### src/rtl/data_ram_arbiter_if.sv
// Bundle of the CPU MEM-stage port, the debug/loader burst port and the
// single-port data RAM connection shared by the arbiter and its environment.
interface data_ram_arbiter_if #(
  parameter int AW = 7,
  parameter int DW = 32
);
  // Handshakes: cpu_req is held by the CPU until a cycle with cpu_stall = 0,
  // which is the cycle its access completes; dbg_req is sampled only in IDLE
  // and a burst then runs one beat per cycle, signalled by dbg_beat, with
  // dbg_done marking the last beat. No ready/valid back-pressure on the RAM.
  logic          cpu_req;
  logic          cpu_we;
  logic [AW+1:0] cpu_addr;
  logic [DW-1:0] cpu_wdata;
  logic [DW-1:0] cpu_rdata;
  logic          cpu_stall;

  logic          dbg_req;
  logic          dbg_we;
  logic [AW-1:0] dbg_addr;
  logic [3:0]    dbg_len;
  logic [DW-1:0] dbg_wdata;
  logic          dbg_beat;
  logic [DW-1:0] dbg_rdata;
  logic          dbg_done;
  logic          dbg_busy;

  logic [AW-1:0] ram_a;
  logic [DW-1:0] ram_d;
  logic          ram_we;
  logic [DW-1:0] ram_q;

  modport slave (
    input  cpu_req, cpu_we, cpu_addr, cpu_wdata,
    output cpu_rdata, cpu_stall,
    input  dbg_req, dbg_we, dbg_addr, dbg_len, dbg_wdata,
    output dbg_beat, dbg_rdata, dbg_done, dbg_busy,
    output ram_a, ram_d, ram_we,
    input  ram_q
  );

  modport master (
    output cpu_req, cpu_we, cpu_addr, cpu_wdata,
    input  cpu_rdata, cpu_stall,
    output dbg_req, dbg_we, dbg_addr, dbg_len, dbg_wdata,
    input  dbg_beat, dbg_rdata, dbg_done, dbg_busy,
    input  ram_a, ram_d, ram_we,
    output ram_q
  );
endinterface

### src/rtl/data_ram_arbiter.sv
// Arbitrates a single-port data RAM between the CPU MEM stage and a
// non-preemptible debug burst port, with a starvation limit on the CPU's priority.
module data_ram_arbiter #(
  parameter int STARVE_LIMIT = 8,
  parameter int AW           = 7,
  parameter int DW           = 32
) (
  input  logic                                clk,
  input  logic                                rst,
  data_ram_arbiter_if.slave                   bus,
  output logic                                fsmState,
  output logic [$clog2(STARVE_LIMIT+1)-1:0]   starveCount
);
  localparam int SW = $clog2(STARVE_LIMIT + 1);

  typedef enum logic {IDLE = 1'b0, DBG = 1'b1} state_t;

  state_t        state, stateNext;
  logic          grant;
  logic [AW-1:0] baseAddr;
  logic [3:0]    burstLen;
  logic          burstWe;
  logic [3:0]    beatCnt;
  logic [SW-1:0] starveCnt;
  logic [AW-1:0] cpuWord;
  logic          unusedAddrBits;

  assign cpuWord        = bus.cpu_addr[AW+1:2];
  assign unusedAddrBits = ^bus.cpu_addr[1:0];
  assign bus.cpu_rdata  = bus.ram_q;
  assign bus.dbg_rdata  = bus.ram_q;
  assign fsmState       = (state == DBG);
  assign starveCount    = starveCnt;

  always_comb begin
    stateNext     = state;
    grant         = 1'b0;
    bus.ram_a     = cpuWord;
    bus.ram_d     = bus.cpu_wdata;
    bus.ram_we    = bus.cpu_req & bus.cpu_we;
    bus.cpu_stall = 1'b0;
    bus.dbg_beat  = 1'b0;
    bus.dbg_done  = 1'b0;
    bus.dbg_busy  = 1'b0;
    case (state)
      IDLE: begin
        // The CPU access in the grant cycle still goes through.
        if (bus.dbg_req && (!bus.cpu_req || starveCnt == SW'(STARVE_LIMIT))) begin
          grant     = 1'b1;
          stateNext = DBG;
        end
      end
      DBG: begin
        bus.ram_a     = baseAddr + AW'(beatCnt);
        bus.ram_d     = bus.dbg_wdata;
        bus.ram_we    = burstWe;
        bus.cpu_stall = bus.cpu_req;
        bus.dbg_beat  = 1'b1;
        bus.dbg_busy  = 1'b1;
        if (beatCnt == burstLen) begin
          bus.dbg_done = 1'b1;
          stateNext    = IDLE;
        end
      end
      default: stateNext = IDLE;
    endcase
    // A reset cycle must never write the RAM or show burst activity.
    if (rst) begin
      stateNext     = IDLE;
      grant         = 1'b0;
      bus.ram_we    = 1'b0;
      bus.cpu_stall = 1'b0;
      bus.dbg_beat  = 1'b0;
      bus.dbg_done  = 1'b0;
      bus.dbg_busy  = 1'b0;
    end
  end

  always_ff @(posedge clk) begin
    if (rst) begin
      state     <= IDLE;
      beatCnt   <= '0;
      starveCnt <= '0;
      baseAddr  <= '0;
      burstLen  <= '0;
      burstWe   <= 1'b0;
    end else begin
      state <= stateNext;
      if (state == IDLE) begin
        if (grant) begin
          baseAddr  <= bus.dbg_addr;
          burstLen  <= bus.dbg_len;
          burstWe   <= bus.dbg_we;
          beatCnt   <= '0;
          starveCnt <= '0;
        end else if (bus.dbg_req && bus.cpu_req) begin
          if (starveCnt != SW'(STARVE_LIMIT)) starveCnt <= starveCnt + 1'b1;
        end else begin
          starveCnt <= '0;
        end
      end else begin
        beatCnt <= beatCnt + 1'b1;
      end
    end
  end
endmodule

### src/flat_wrapper.sv
// flat-port wrapper written by rule: the top's interface ports become plain ports
module data_ram_arbiter_flat 
#(
  parameter int STARVE_LIMIT = 8,
  parameter int AW           = 7,
  parameter int DW           = 32
)
  (clk, rst, fsmState, starveCount, bus_cpu_req, bus_cpu_we, bus_cpu_addr, bus_cpu_wdata, bus_cpu_rdata, bus_cpu_stall, bus_dbg_req, bus_dbg_we, bus_dbg_addr, bus_dbg_len, bus_dbg_wdata, bus_dbg_beat, bus_dbg_rdata, bus_dbg_done, bus_dbg_busy, bus_ram_a, bus_ram_d, bus_ram_we, bus_ram_q);
  data_ram_arbiter_if #(.AW(AW), .DW(DW)) bus_i ();
  input  logic clk;
  input  logic rst;
  output logic fsmState;
  output logic [$clog2(STARVE_LIMIT+1)-1:0] starveCount;
  input wire logic [$bits(bus_i.cpu_req)-1:0] bus_cpu_req;
  input wire logic [$bits(bus_i.cpu_we)-1:0] bus_cpu_we;
  input wire logic [$bits(bus_i.cpu_addr)-1:0] bus_cpu_addr;
  input wire logic [$bits(bus_i.cpu_wdata)-1:0] bus_cpu_wdata;
  output wire logic [$bits(bus_i.cpu_rdata)-1:0] bus_cpu_rdata;
  output wire logic [$bits(bus_i.cpu_stall)-1:0] bus_cpu_stall;
  input wire logic [$bits(bus_i.dbg_req)-1:0] bus_dbg_req;
  input wire logic [$bits(bus_i.dbg_we)-1:0] bus_dbg_we;
  input wire logic [$bits(bus_i.dbg_addr)-1:0] bus_dbg_addr;
  input wire logic [$bits(bus_i.dbg_len)-1:0] bus_dbg_len;
  input wire logic [$bits(bus_i.dbg_wdata)-1:0] bus_dbg_wdata;
  output wire logic [$bits(bus_i.dbg_beat)-1:0] bus_dbg_beat;
  output wire logic [$bits(bus_i.dbg_rdata)-1:0] bus_dbg_rdata;
  output wire logic [$bits(bus_i.dbg_done)-1:0] bus_dbg_done;
  output wire logic [$bits(bus_i.dbg_busy)-1:0] bus_dbg_busy;
  output wire logic [$bits(bus_i.ram_a)-1:0] bus_ram_a;
  output wire logic [$bits(bus_i.ram_d)-1:0] bus_ram_d;
  output wire logic [$bits(bus_i.ram_we)-1:0] bus_ram_we;
  input wire logic [$bits(bus_i.ram_q)-1:0] bus_ram_q;
  assign bus_i.cpu_req = bus_cpu_req;
  assign bus_i.cpu_we = bus_cpu_we;
  assign bus_i.cpu_addr = bus_cpu_addr;
  assign bus_i.cpu_wdata = bus_cpu_wdata;
  assign bus_cpu_rdata = bus_i.cpu_rdata;
  assign bus_cpu_stall = bus_i.cpu_stall;
  assign bus_i.dbg_req = bus_dbg_req;
  assign bus_i.dbg_we = bus_dbg_we;
  assign bus_i.dbg_addr = bus_dbg_addr;
  assign bus_i.dbg_len = bus_dbg_len;
  assign bus_i.dbg_wdata = bus_dbg_wdata;
  assign bus_dbg_beat = bus_i.dbg_beat;
  assign bus_dbg_rdata = bus_i.dbg_rdata;
  assign bus_dbg_done = bus_i.dbg_done;
  assign bus_dbg_busy = bus_i.dbg_busy;
  assign bus_ram_a = bus_i.ram_a;
  assign bus_ram_d = bus_i.ram_d;
  assign bus_ram_we = bus_i.ram_we;
  assign bus_i.ram_q = bus_ram_q;
  data_ram_arbiter #(.STARVE_LIMIT(STARVE_LIMIT), .AW(AW), .DW(DW)) u_core (.clk(clk), .rst(rst), .bus(bus_i), .fsmState(fsmState), .starveCount(starveCount));
endmodule
### config.mk
export PLATFORM = asap7
export DESIGN_NAME = data_ram_arbiter_flat
export DESIGN_NICKNAME = d
export VERILOG_FILES = /design/src/rtl/data_ram_arbiter_if.sv /design/src/rtl/data_ram_arbiter.sv /design/src/flat_wrapper.sv
export SDC_FILE = /design/constraint.sdc
export NUM_CORES = 1
export LEC_CHECK = 0
export ABC_AREA = 1
export BUFFER_PORTS_ARGS = -buffer_cell BUFx2_ASAP7_75t_R
export CORE_MARGIN = 1
export CORE_UTILIZATION = 36
export CORNER = BC
export CTS_CLUSTER_SIZE = 40
export DETAILED_ROUTE_END_ITERATION = 7
export HOLD_SLACK_MARGIN = 12.0
export PLACE_DENSITY = 0.79
export SETUP_SLACK_MARGIN = 10.0
export SLEW_MARGIN = 5
export SYNTH_ARGS = -nofsm -noshare
export SYNTH_HDL_FRONTEND = slang
export SYNTH_SLANG_ARGS = --single-unit
### constraint.sdc
# times in ps, capacitances in fF
create_clock -name clk -period 195 [get_ports clk]
set_clock_uncertainty 20 [all_clocks]
set_input_delay 9.75 -clock clk [delete_from_list [all_inputs] [get_ports clk]]
set_output_delay 9.75 -clock clk [all_outputs]
set_load 1 [all_outputs]
### Word level (Yosys, flattened, before mapping)

Index checks and enable logic that the tools add are counted.

| operators by class | value |
|---|---|
| bitwise logic cells | 2 |
| equality and inequality tests | 4 |
| multiplexer cells | 21 |
| add/subtract/negate cells | 3 |
| reduce and logical (&&, ||, !) cells | 7 |

Operator list:

| kind | number |
|---|---|
| 2-to-1 mux 32 bit | 1 |
| 2-to-1 mux 4 bit | 5 |
| 2-to-1 mux 1 bit | 13 |
| adder 4 x 1 -> 4 bit, second input constant | 2 |
| adder 7 x 4 -> 7 bit | 1 |
| 2-to-1 mux 7 bit | 1 |
| == test 4 bit | 1 |
| == test 4 bit, second input constant | 1 |
| != test 4 bit, second input constant | 1 |
| AND reduction 2 bit | 2 |
| != test 3 x 2 -> 1 bit, second input constant | 1 |
| logical AND 1 bit | 2 |
| case mux 1 bit (2 select lines) | 1 |
| nonzero test 2 bit | 1 |
| AND 1 bit | 1 |
| logical NOT 1 bit | 1 |
| logical OR 1 bit | 1 |
| NOT 1 bit | 1 |

| storage, ports and cells | value |
|---|---|
| bits in registers | 21 |
| output and inout bits | 113 |
| bits of input ports | 122 |
| logic and storage cells | 43 |

### Longest topological paths before layout

Gate-level depths: netlist (run 1).

| logic depth | value |
|---|---|
| word-level depth | 8 |
| mapped depth | 11 |
| mapped depth without buffers | 10 |

### Worst setup path before layout (run 1)

Ideal clock, no wire load.

| timing | value |
|---|---|
| kind | reg-to-output |
| from | reg u_core.beatCnt[0] |
| to | out bus_ram_a[4] |
| cell stages (with the launch flop) | 11 |
| slack | -24.4 ps |
| arrival time | 189.6 ps |
| buffers on the path | 1 |
| data required time | 165.2 ps |
| cells stage by stage | DFFHQNx1 BUFx2 INVx1 NAND2x1 INVx1 FAx1 NOR2x1 OAI21x1 NOR2x1 NOR2x1 AO21x2 |

| between the ends | value |
|---|---|
| longest elaborated chain between the ends | 2 |

RTL lines:

| element | line | source |
|---|---|---|
| start: declaration | data_ram_arbiter.sv:23 | `logic [3:0] beatCnt;` |
| start signal: assignment | data_ram_arbiter.sv:102 | `beatCnt <= beatCnt + 1'b1;` |
| adder 7 x 4 -> 7 bit | data_ram_arbiter.sv:54 | `bus.ram_a = baseAddr + AW'(beatCnt);` |
| 2-to-1 mux 7 bit | data_ram_arbiter.sv:45 | `case (state)` |
| end: declaration | flat_wrapper.sv:29 | `output wire logic [$bits(bus_i.ram_a)-1:0] bus_ram_a;` |

No other way between the ends.

### Final worst setup path (run 1)

Ends and elaborated chain as after synthesis.

==> impl_metrics.py, run 1 <==
metrics = {
    "finish": {
        "final_util": 0.6051,
        "layout-drive-gt1-share": 0.7120,
        "area_growth_pct": 61.55,
        "final.fill_count": 403,
        "nNetsFinal": 624,
        "antenna_cells": 0,
        "final_area_sq_um": 52.20,
    },
    "yosys": {
        "seq_area_frac_synth": 0.1895,
        "synth_common_cells": "76 x BUFx2, 39 x AO21x1, 37 x AND2x2",
        "postSynth.asyncResetShare": 0,
        "synth.most_common_cell": "BUFx2",
        "synth_cells": 312,
        "synth-seq-cells": 21,
        "synthesis.nets": 435,
        "synth_cell_types": 35,
        "synth_top_cells_by_area": "DFFHQNx1 19%, BUFx2 17%, AO21x1 11%, AND2x2 10%, NAND2x1 8.1%",
        "synth_area_sq_um": 32.31,
        "yosys_most_used_dff": "DFFHQNx1",
        "synth_area_per_cell_sq_um": 0.1036,
        "synth_top_cell_by_area": "DFFHQNx1",
        "synth_top_area_frac": 0.1895,
        "yosys_warnings": 1,
    },
    "drt": {
        "vias": 3328,
        "routed_wl_um": 1038,
        "drt_iter0_drc": 44,
        "ant_nets": 0,
        "drc_errors": 0,
        "wl_per_cell_um": 1.827,
        "via_per_inst": 5.859,
        "routed.top_layer": "M5",
        "drtPass1Iterations": 3,
        "m3_wirelength_um": 469,
        "m4_length_um": 127,
        "wl_m2_um": 361,
    },
    "global_routing": {
        "grt.overflow.total": 0,
        "grt_pass1_vias": 3397,
        "grt_pass1_wl_um": 1593,
        "grtUsageTotal": 0.09200,
        "grt_max_degree": 25,
    },
    "flow_run": {
        "drv_cap": 0,
    },
    "sta": {
        "tightest_slew_ps": 46.04,
        "clock.fmax_mhz": 3966,
        "rsz0062_at_grt": "yes",
        "slew_headroom": 0.8561,
        "slew_viol_final": 0,
        "setup_violations": 28,
        "fin_crit_ps": 252.2,
        "hold_viol_final": 0,
        "layout_worst_path_cycle_share": 1.293,
        "setup_ws_ps": -57.17,
        "setup_tns_ps": -433.6,
    },
    "critical_path": {
        "startpoint": "u_core.beatCnt[0]$_SDFFE_PP0P_",
        "critPathSlowestCell": "DFFHQNx1",
        "critPathKind": "reg -> out",
        "cp_slowest_stage_delay_ps": 46,
        "end_kind": "output pin",
        "ff2ff_path_depth": 7,
        "critPathRequiredTime_ps": 165,
        "r2r_slack_ps": 2,
        "worstPathMaxFanout": 3,
        "crit_arrival_ps": 222,
        "startpoint_type": "flip-flop",
        "setup.worst_path.end": "bus_ram_a[4]",
        "cp_cell_sequence": "INVx2, NAND2x1, INVx1, FAx1, NOR2x1, OAI21x1, BUFx3, NAND2x1, AO21x2, BUFx3",
        "rr_endpoint": "u_core.baseAddr[4]$_SDFFE_PP0P_",
        "r2r-start": "u_core.fsmState$_SDFF_PP0_",
    },
    "min_path": {
        "hp-start": "bus_ram_q[16]",
        "min_path_type": "in -> out",
    },
    "power_and_ir_drop": {
        "ir_drop_v": 0.007455,
        "p_per_area_nw_per_um2": 12420,
        "report.power.total_uw": 648.4,
        "leakage_uw": 0.03891,
    },
    "clock_network": {
        "cts.sinks": 21,
        "cts.clk_slew.worst_paths_ps": 31,
        "cts_htree_levels": 1,
        "root_buffer": "BUFx2",
        "numCtsBuffers": 3,
        "cts_tree": "built",
        "cts_buffer_depth": 2,
        "clkLatencyLatePin_ps": 37,
    },
    "run_status": {
        "outcome": "finished, violations left",
        "failed_checks": "setup timing",
    },
    "floorplanning": {
        "start_util": 0.3746,
        "pin_count": 235,
        "row_count": 34,
        "die_w_um": 11.47,
        "die_area_sq_um": 131.6,
        "dieHeight_um": 11.47,
        "coreArea_sq_um": 86.26,
    },
    "place": {
        "dp_hpwl_um": 648.1,
        "placed_cell_area_sq_um": 39.88,
        "globalplace.congestion": 0.5348,
        "portBuffers": 136,
    },
}
## flip-flops by register name, summed over array words and instances, names as in the netlist
| register | cells |
|---|---|
| u_core.baseAddr | 7 |
| u_core.beatCnt | 4 |
| u_core.burstLen | 4 |
| u_core.starveCount | 4 |
| u_core.burstWe | 1 |
| u_core.fsmState | 1 |
## routing by layer
metal / GRT usage / vias to the layer above
M1: - / 1310
M2: 0.1804 / 1630
M3: 0.1839 / 275
M4: 0.04118 / 113
M5: 0.04415 / 0
M6: 0 / 0
M7: 0 / -
## cell type report
type                       count  area (sq um)  area share
timing repair buffer         264         21.67      0.4151
inverter                      25         1.385     0.02654
tap                           68         1.983     0.03799
clock buffer                   4        0.6561     0.01257
sequential                    21         6.138      0.1176
multi-input combinational    186         20.37      0.3902
## power breakdown
part | switching (uW) | internal (uW) | leakage (uW) | total [uW]
logic | 121 | 203 | 0.0348 | 324
clock network | 57.2 | 89.2 | 0.000587 | 146
registers | 6.74 | 171 | 0.00349 | 178
total | 185 | 463 | 0.0389 | 648
## how the worst min path moves through the flow
stage | endpoint | cells past startpoint
after global routing | bus_dbg_rdata[17] | 1
after global placement | bus_cpu_rdata[0] | 0
after CTS | u_core.starveCount[2]$_SDFFE_PP0P_ | 7
after detailed placement | bus_cpu_rdata[0] | 0
final | bus_cpu_rdata[16] | 1
after floorplan | u_core.starveCount[1]$_SDFFE_PP0P_ | 2
## kinds of logic after synthesis
family	Yosys count	synth area share
fa+ha+maj	1	0.006318
buf+inv	105	0.2329
simple gates	92	0.2626
xor+xnor	9	0.04513
flops	21	0.1895
compound gates	84	0.2635
## per-stage QoR
stage,std cells,hold WS (ps),worst slack (ps)
global placement,455,-0.4700,-15.02
CTS,564,12.15,-56.25
finish,568,12.06,-57.17
global route,568,12.36,-67.58
floorplan,312,-2.656,-18.56
detailed placement,455,-0.4700,-17.41
## cells in the final DEF (no fill, tap or decap), types with 15 or more instances in the layout
cell / instances
OA21x2: 16
BUFx2: 195
BUFx3: 56
DFFHQNx1: 20
NAND2x1: 24
AO21x1: 39
INVx1: 19
AND2x2: 15
AND2x4: 23
## critical path: cells and delay by family, from the launching register on
kind	cells	cell delay (ps)
flip-flops	1	46
adder cells (fa/ha/maj)	1	26
AO/OA/AOI/OAI	2	33
buffers and inverters	4	47
AND/OR/NAND/NOR	3	32
## repair_timing
item                                    in CTS  in global routing
setup buffers                               12                  4
resized for setup                           82                 16
endpoints found under the setup margin      43                 63
gates cloned                                 4                  1
hold buffers                                89                  0
pin swaps                                   54                 18
hold endpoints to repair                    85                  0
No activity file was read; power rests on OpenSTA's default activity.
==> inputs of run 2 (changes only) <==
SETUP_SLACK_MARGIN = 30.0   (was 10.0)
==> impl_metrics.py, run 2 (synthesized netlist as in run 1, its figures left out) <==
metrics = {
    "run_status": {
        "outcome": "finished, violations left",
        "failed_checks": "setup timing",
    },
    "finish": {
        "layout-drive-gt1-share": 0.7160,
        "regArea_sq_um": 6.138,
        "final_util": 0.6367,
        "layout_common_cells": "177 x BUFx2, 75 x BUFx3, 39 x AO21x1",
        "top_register": "u_core.baseAddr",
        "final.fill_count": 411,
        "area_growth_pct": 69.99,
        "largest_reg_flops": 7,
        "layout_commonest_cell": "BUFx2",
        "antenna_cells": 0,
        "nNetsFinal": 638,
        "multi_input_area_sq_um": 20.70,
    },
    "clock_network": {
        "cts_tree": "built",
        "cts_buffer_depth": 2,
        "cts.sinks": 21,
        "cts.clk_slew.worst_paths_ps": 29,
        "root_buffer": "BUFx2",
        "clkLatencyLatePin_ps": 36,
        "numCtsBuffers": 3,
        "cts_htree_levels": 1,
    },
    "place": {
        "dp_hpwl_um": 656.2,
        "globalplace.congestion": 0.5307,
        "dp_slack_ps": -19.51,
        "portBuffers": 136,
    },
    "drt": {
        "drtPass1Iterations": 3,
        "ant_nets": 0,
        "via_per_inst": 6.048,
        "drt_iter0_drc": 53,
        "vias": 3520,
        "drc_errors": 0,
        "wl_per_cell_um": 1.899,
        "routed_wl_um": 1105,
    },
    "critical_path": {
        "end_kind": "output pin",
        "crit_arrival_ps": 221,
        "startpoint_type": "flip-flop",
        "critPathKind": "reg -> out",
        "startpoint": "u_core.beatCnt[0]$_SDFFE_PP0P_",
        "r2r-start": "u_core.fsmState$_SDFF_PP0_",
        "critPathRequiredTime_ps": 165,
        "worstPathMaxFanout": 3,
    },
    "global_routing": {
        "grt_max_degree": 16,
        "grt_pass1_vias": 3612,
        "grt_pass1_wl_um": 1724,
        "grtUsageTotal": 0.09927,
        "grt.overflow.total": 0,
    },
    "sta": {
        "setup_ws_ps": -55.82,
        "timing.hold.ws_ps": 12.03,
        "rsz0062_at_grt": "yes",
        "hold_viol_final": 0,
        "slew_viol_final": 0,
        "layout_worst_path_cycle_share": 1.286,
        "setup_violations": 37,
        "clock.fmax_mhz": 3987,
        "tightest_slew_ps": 45.79,
        "fin_crit_ps": 250.8,
        "slew_headroom": 0.8569,
    },
    "floorplanning": {
        "coreArea_sq_um": 86.26,
        "dieHeight_um": 11.47,
        "die_area_sq_um": 131.6,
        "die_w_um": 11.47,
        "start_util": 0.3746,
        "row_count": 34,
        "pin_count": 235,
    },
    "power_and_ir_drop": {
        "leakage_uw": 0.04371,
        "p_per_area_nw_per_um2": 11750,
        "ir_drop_v": 0.004682,
    },
    "flow_run": {
        "drv_cap": 0,
    },
    "min_path": {
        "hp-start": "bus_ram_q[22]",
        "min_path_type": "in -> out",
    },
}
run 2: changes by cell type in the layout (fill, tap and decap cells not counted), moves of 2 or more:
cell,delta
NAND2x1,+2
AND2x4,+8
BUFx6f,+9
BUFx3,+19
BUFx2,-18
NAND2x2,-2
BUFx12f,+3
AND2x2,-8
run 2: metrics by stage:
| stage | power, uW | instance area, sq um | TNS, ps | cells |
|---|---|---|---|---|
| CTS | 632.0 | 53.87 | -418.2 | 576 |
| floorplan | 347.1 | 32.40 | -39.64 | 312 |
| global placement | 401.8 | 40.02 | -33.61 | 456 |
| finish | 645.4 | 54.92 | -464.7 | 582 |
| global route | 662.4 | 54.92 | -720.6 | 582 |
| detailed placement | 404.2 | 40.02 | -48.90 | 456 |
run 2: report_power, final:
group / switching, uW / internal (uW)
Sequential: 6.29 / 171
Combinational: 130 / 228
Clock: 53.9 / 55.7
Total: 191 / 455
run 2: what timing repair did:
action	in CTS	in global routing
endpoints found under the hold margin	85	0
hold buffers	83	0
pin swaps	51	23
resized for setup	126	10
setup buffers	21	5
gates cloned	12	1
setup endpoints to repair	66	66
run 2: path summary, 6_finish.rpt:
check	endpoint	slack, ps	depth (start not counted)
worst max-delay path	bus_ram_a[4]	-56	10
worst min-delay path	bus_dbg_rdata[22]	12	1
worst max register to register	u_core.beatCnt[1]$_SDFFE_PP0P_	0.5	7
worst min register to register	u_core.burstWe$_SDFFE_PP0P_	28	2
run 2: per-layer routing:
layer	wire length, um	part of all wire	track usage	vias up
M7	0	0	0	-
M6	0	0	0	0
M5	95	0.086	0.04944	0
M4	136	0.12	0.03877	130
M3	496	0.45	0.1981	312
M2	377	0.34	0.1986	1740
M1	-	-	-	1338
run 2: cell type report:
| class | count | share of cell area |
|---|---|---|
| clock buffers | 4 | 0.008229 |
| inverters | 25 | 0.02602 |
| multi-input cells | 186 | 0.3770 |
| flip-flops and latches | 21 | 0.1118 |
| well taps | 68 | 0.03610 |
| repair buffers | 277 | 0.4391 |
| repair inverters | 1 | 0.001858 |
run 2: worst max-delay path, cell delays in order (launching register included):
cell	delay, ps
DFFHQNx1	45
INVx2	8
NAND2x1	11
INVx1	10
FAx1	26
NOR2x1	14
OAI21x1	17
BUFx3	18
NAND2x1	6
AO21x2	17
BUFx3	12
==> inputs of run 3 (changes only) <==
--- a/config.mk
+++ b/config.mk
@@ -16,5 +16,5 @@
 export PLACE_DENSITY = 0.79
 export SETUP_SLACK_MARGIN = 30.0
-export SLEW_MARGIN = 5
+export SLEW_MARGIN = 20
 export SYNTH_ARGS = -nofsm -noshare
 export SYNTH_HDL_FRONTEND = slang
==> constraint.sdc (replaced) <==
# times in ps, capacitances in fF
create_clock -name clk -period 195 [get_ports clk]
set_clock_uncertainty 20 [all_clocks]
set_input_delay 39 -clock clk [delete_from_list [all_inputs] [get_ports clk]]
set_output_delay 39 -clock clk [all_outputs]
set_load 1 [all_outputs]
==> impl_metrics.py, run 3 (synthesized netlist as in run 1, its figures left out) <==
metrics = {
    "run_status": {
        "outcome": "finished, violations left",
        "failed_checks": "setup timing",
    },
    "critical_path": {
        "critPathRequiredTime_ps": 136,
        "end_kind": "output pin",
        "startpoint": "u_core.baseAddr[0]$_SDFFE_PP0P_",
        "worstPathMaxFanout": 3,
        "r2r_slack_ps": -36,
        "setup.worst_path.end": "bus_ram_a[4]",
        "rr_endpoint": "u_core.baseAddr[3]$_SDFFE_PP0P_",
        "critPathKind": "reg -> out",
        "startpoint_type": "flip-flop",
        "crit_arrival_ps": 219,
        "ff2ff_path_depth": 10,
        "r2r-start": "u_core.fsmState$_SDFF_PP0_",
    },
    "floorplanning": {
        "row_count": 34,
        "coreArea_sq_um": 86.26,
        "start_util": 0.3746,
        "pin_count": 235,
        "dieHeight_um": 11.47,
        "die_area_sq_um": 131.6,
        "die_w_um": 11.47,
    },
    "sta": {
        "fin_crit_ps": 277.7,
        "setup_violations": 66,
        "layout_worst_path_cycle_share": 1.424,
        "rsz0062_at_grt": "yes",
        "hold_viol_final": 0,
        "tightest_slew_ps": 48.75,
        "slew_headroom": 0.8476,
        "slew_viol_final": 0,
        "setup_ws_ps": -82.66,
        "clock.fmax_mhz": 3602,
        "setup_tns_ps": -2369,
    },
    "place": {
        "globalplace.congestion": 0.5255,
        "dp_hpwl_um": 683.4,
        "dp.cells": 470,
        "portBuffers": 136,
    },
    "clock_network": {
        "numCtsBuffers": 3,
        "cts_buffer_depth": 2,
        "cts_tree": "built",
        "clkLatencyLatePin_ps": 35,
        "root_buffer": "BUFx2",
        "cts_htree_levels": 1,
        "cts.sinks": 21,
        "cts.clk_slew.worst_paths_ps": 27,
    },
    "power_and_ir_drop": {
        "leakage_uw": 0.04170,
        "p_per_area_nw_per_um2": 11200,
        "ir_drop_v": 0.003168,
    },
    "min_path": {
        "hold_depth": 4,
        "min_path_type": "in -> reg",
    },
    "drt": {
        "drc_errors": 0,
        "vias": 3037,
        "wl_m2_um": 322,
        "m4_length_um": 97,
        "via_per_inst": 5.818,
        "m3_wirelength_um": 372,
        "drt_iter0_drc": 47,
        "wl_per_cell_um": 1.663,
        "drtPass1Iterations": 4,
        "ant_nets": 0,
        "routed_wl_um": 868,
    },
    "global_routing": {
        "grt_pass1_wl_um": 1402,
        "grt.overflow.total": 0,
        "grt_max_degree": 16,
        "grt_pass1_vias": 3073,
        "grtUsageTotal": 0.08030,
    },
    "flow_run": {
        "drv_cap": 0,
    },
    "finish": {
        "area_growth_pct": 56.68,
        "largest_reg_flops": 7,
        "fin_cells": 522,
        "nNetsFinal": 578,
        "layout-drive-gt1-share": 0.6828,
        "antenna_cells": 0,
        "top_register": "u_core.baseAddr",
        "layout_common_cells": "106 x BUFx2, 88 x BUFx3, 39 x AO21x1",
        "layout_commonest_cell": "BUFx2",
    },
}
-- run 3: cell count changes in the layout (fill, tap and decap cells not counted), sizes merged --
cell,delta
BUF,-60
-- run 3: through the flow --
stage	total power, uW	hold WS [ps]	utilization	setup WS (ps)	instance area [sq um]
after floorplan	375.8	24.75	-	-47.81	35.08
after global placement	429.7	26.08	0.5008	-43.77	43.20
after detailed placement	431.8	26.43	0.5008	-46.08	43.20
after CTS	563.3	12.17	0.5786	-83.00	49.91
after global routing	585.0	12.47	0.5869	-92.88	50.62
final	566.9	12.96	0.5869	-82.66	50.62
-- run 3: power breakdown --
group	leakage, uW	internal [uW]	total, uW	switching [uW]
logic	0.0380	202	313	111
clock network	0.000174	27.5	77.6	50.0
registers	0.00353	171	177	5.41
-- run 3: repair_timing --
action | CTS | global route
setup buffers | 19 | 5
cloned | 9 | 0
pin swaps | 18 | 5
hold endpoints to repair | 15 | 1
hold buffers | 14 | 1
endpoints found under the setup margin | 70 | 70
resized for setup | 102 | 5
-- run 3: final cells by class --
class,instances,area (sq um)
clock buffer,4,0.2916
tap,68,1.983
timing repair inverter,1,0.08748
timing repair buffer,217,19.74
inverter,25,1.487
sequential,21,6.153
multi-input combinational,186,20.88
fill,429,35.63
-- run 3: worst max-delay path: stages (launching register included) --
cell	delay, ps
DFFHQNx1	43
INVx1	11
NAND2x1	11
INVx1	10
FAx1	26
NOR2x1	14
OAI21x1	16
NOR2x1	16
NOR2x1	9
AO21x2	15
BUFx3	12
-- run 3: worst min path at each step --
stage | from | endpoint | slack [ps]
2_1_floorplan | u_core.burstWe$_SDFFE_PP0P_ | u_core.burstWe$_SDFFE_PP0P_ | 25
3_3_place_gp | u_core.burstWe$_SDFFE_PP0P_ | u_core.burstWe$_SDFFE_PP0P_ | 26
3_5_place_dp | u_core.burstWe$_SDFFE_PP0P_ | u_core.burstWe$_SDFFE_PP0P_ | 26
4_1_cts | bus_dbg_req | u_core.starveCount[1]$_SDFFE_PP0P_ | 12
5_1_grt | bus_dbg_addr[4] | u_core.baseAddr[4]$_SDFFE_PP0P_ | 12
6_report | bus_dbg_req | u_core.starveCount[1]$_SDFFE_PP0P_ | 13
-- run 3: per-layer routing --
metal,GRT usage,vias to the layer above,part of all wire
M1,-,1218,-
M2,0.1660,1485,0.37
M3,0.1561,182,0.43
M4,0.02976,120,0.11
M5,0.03669,32,0.081
M6,0.006683,0,0.0069
M7,0,-,0
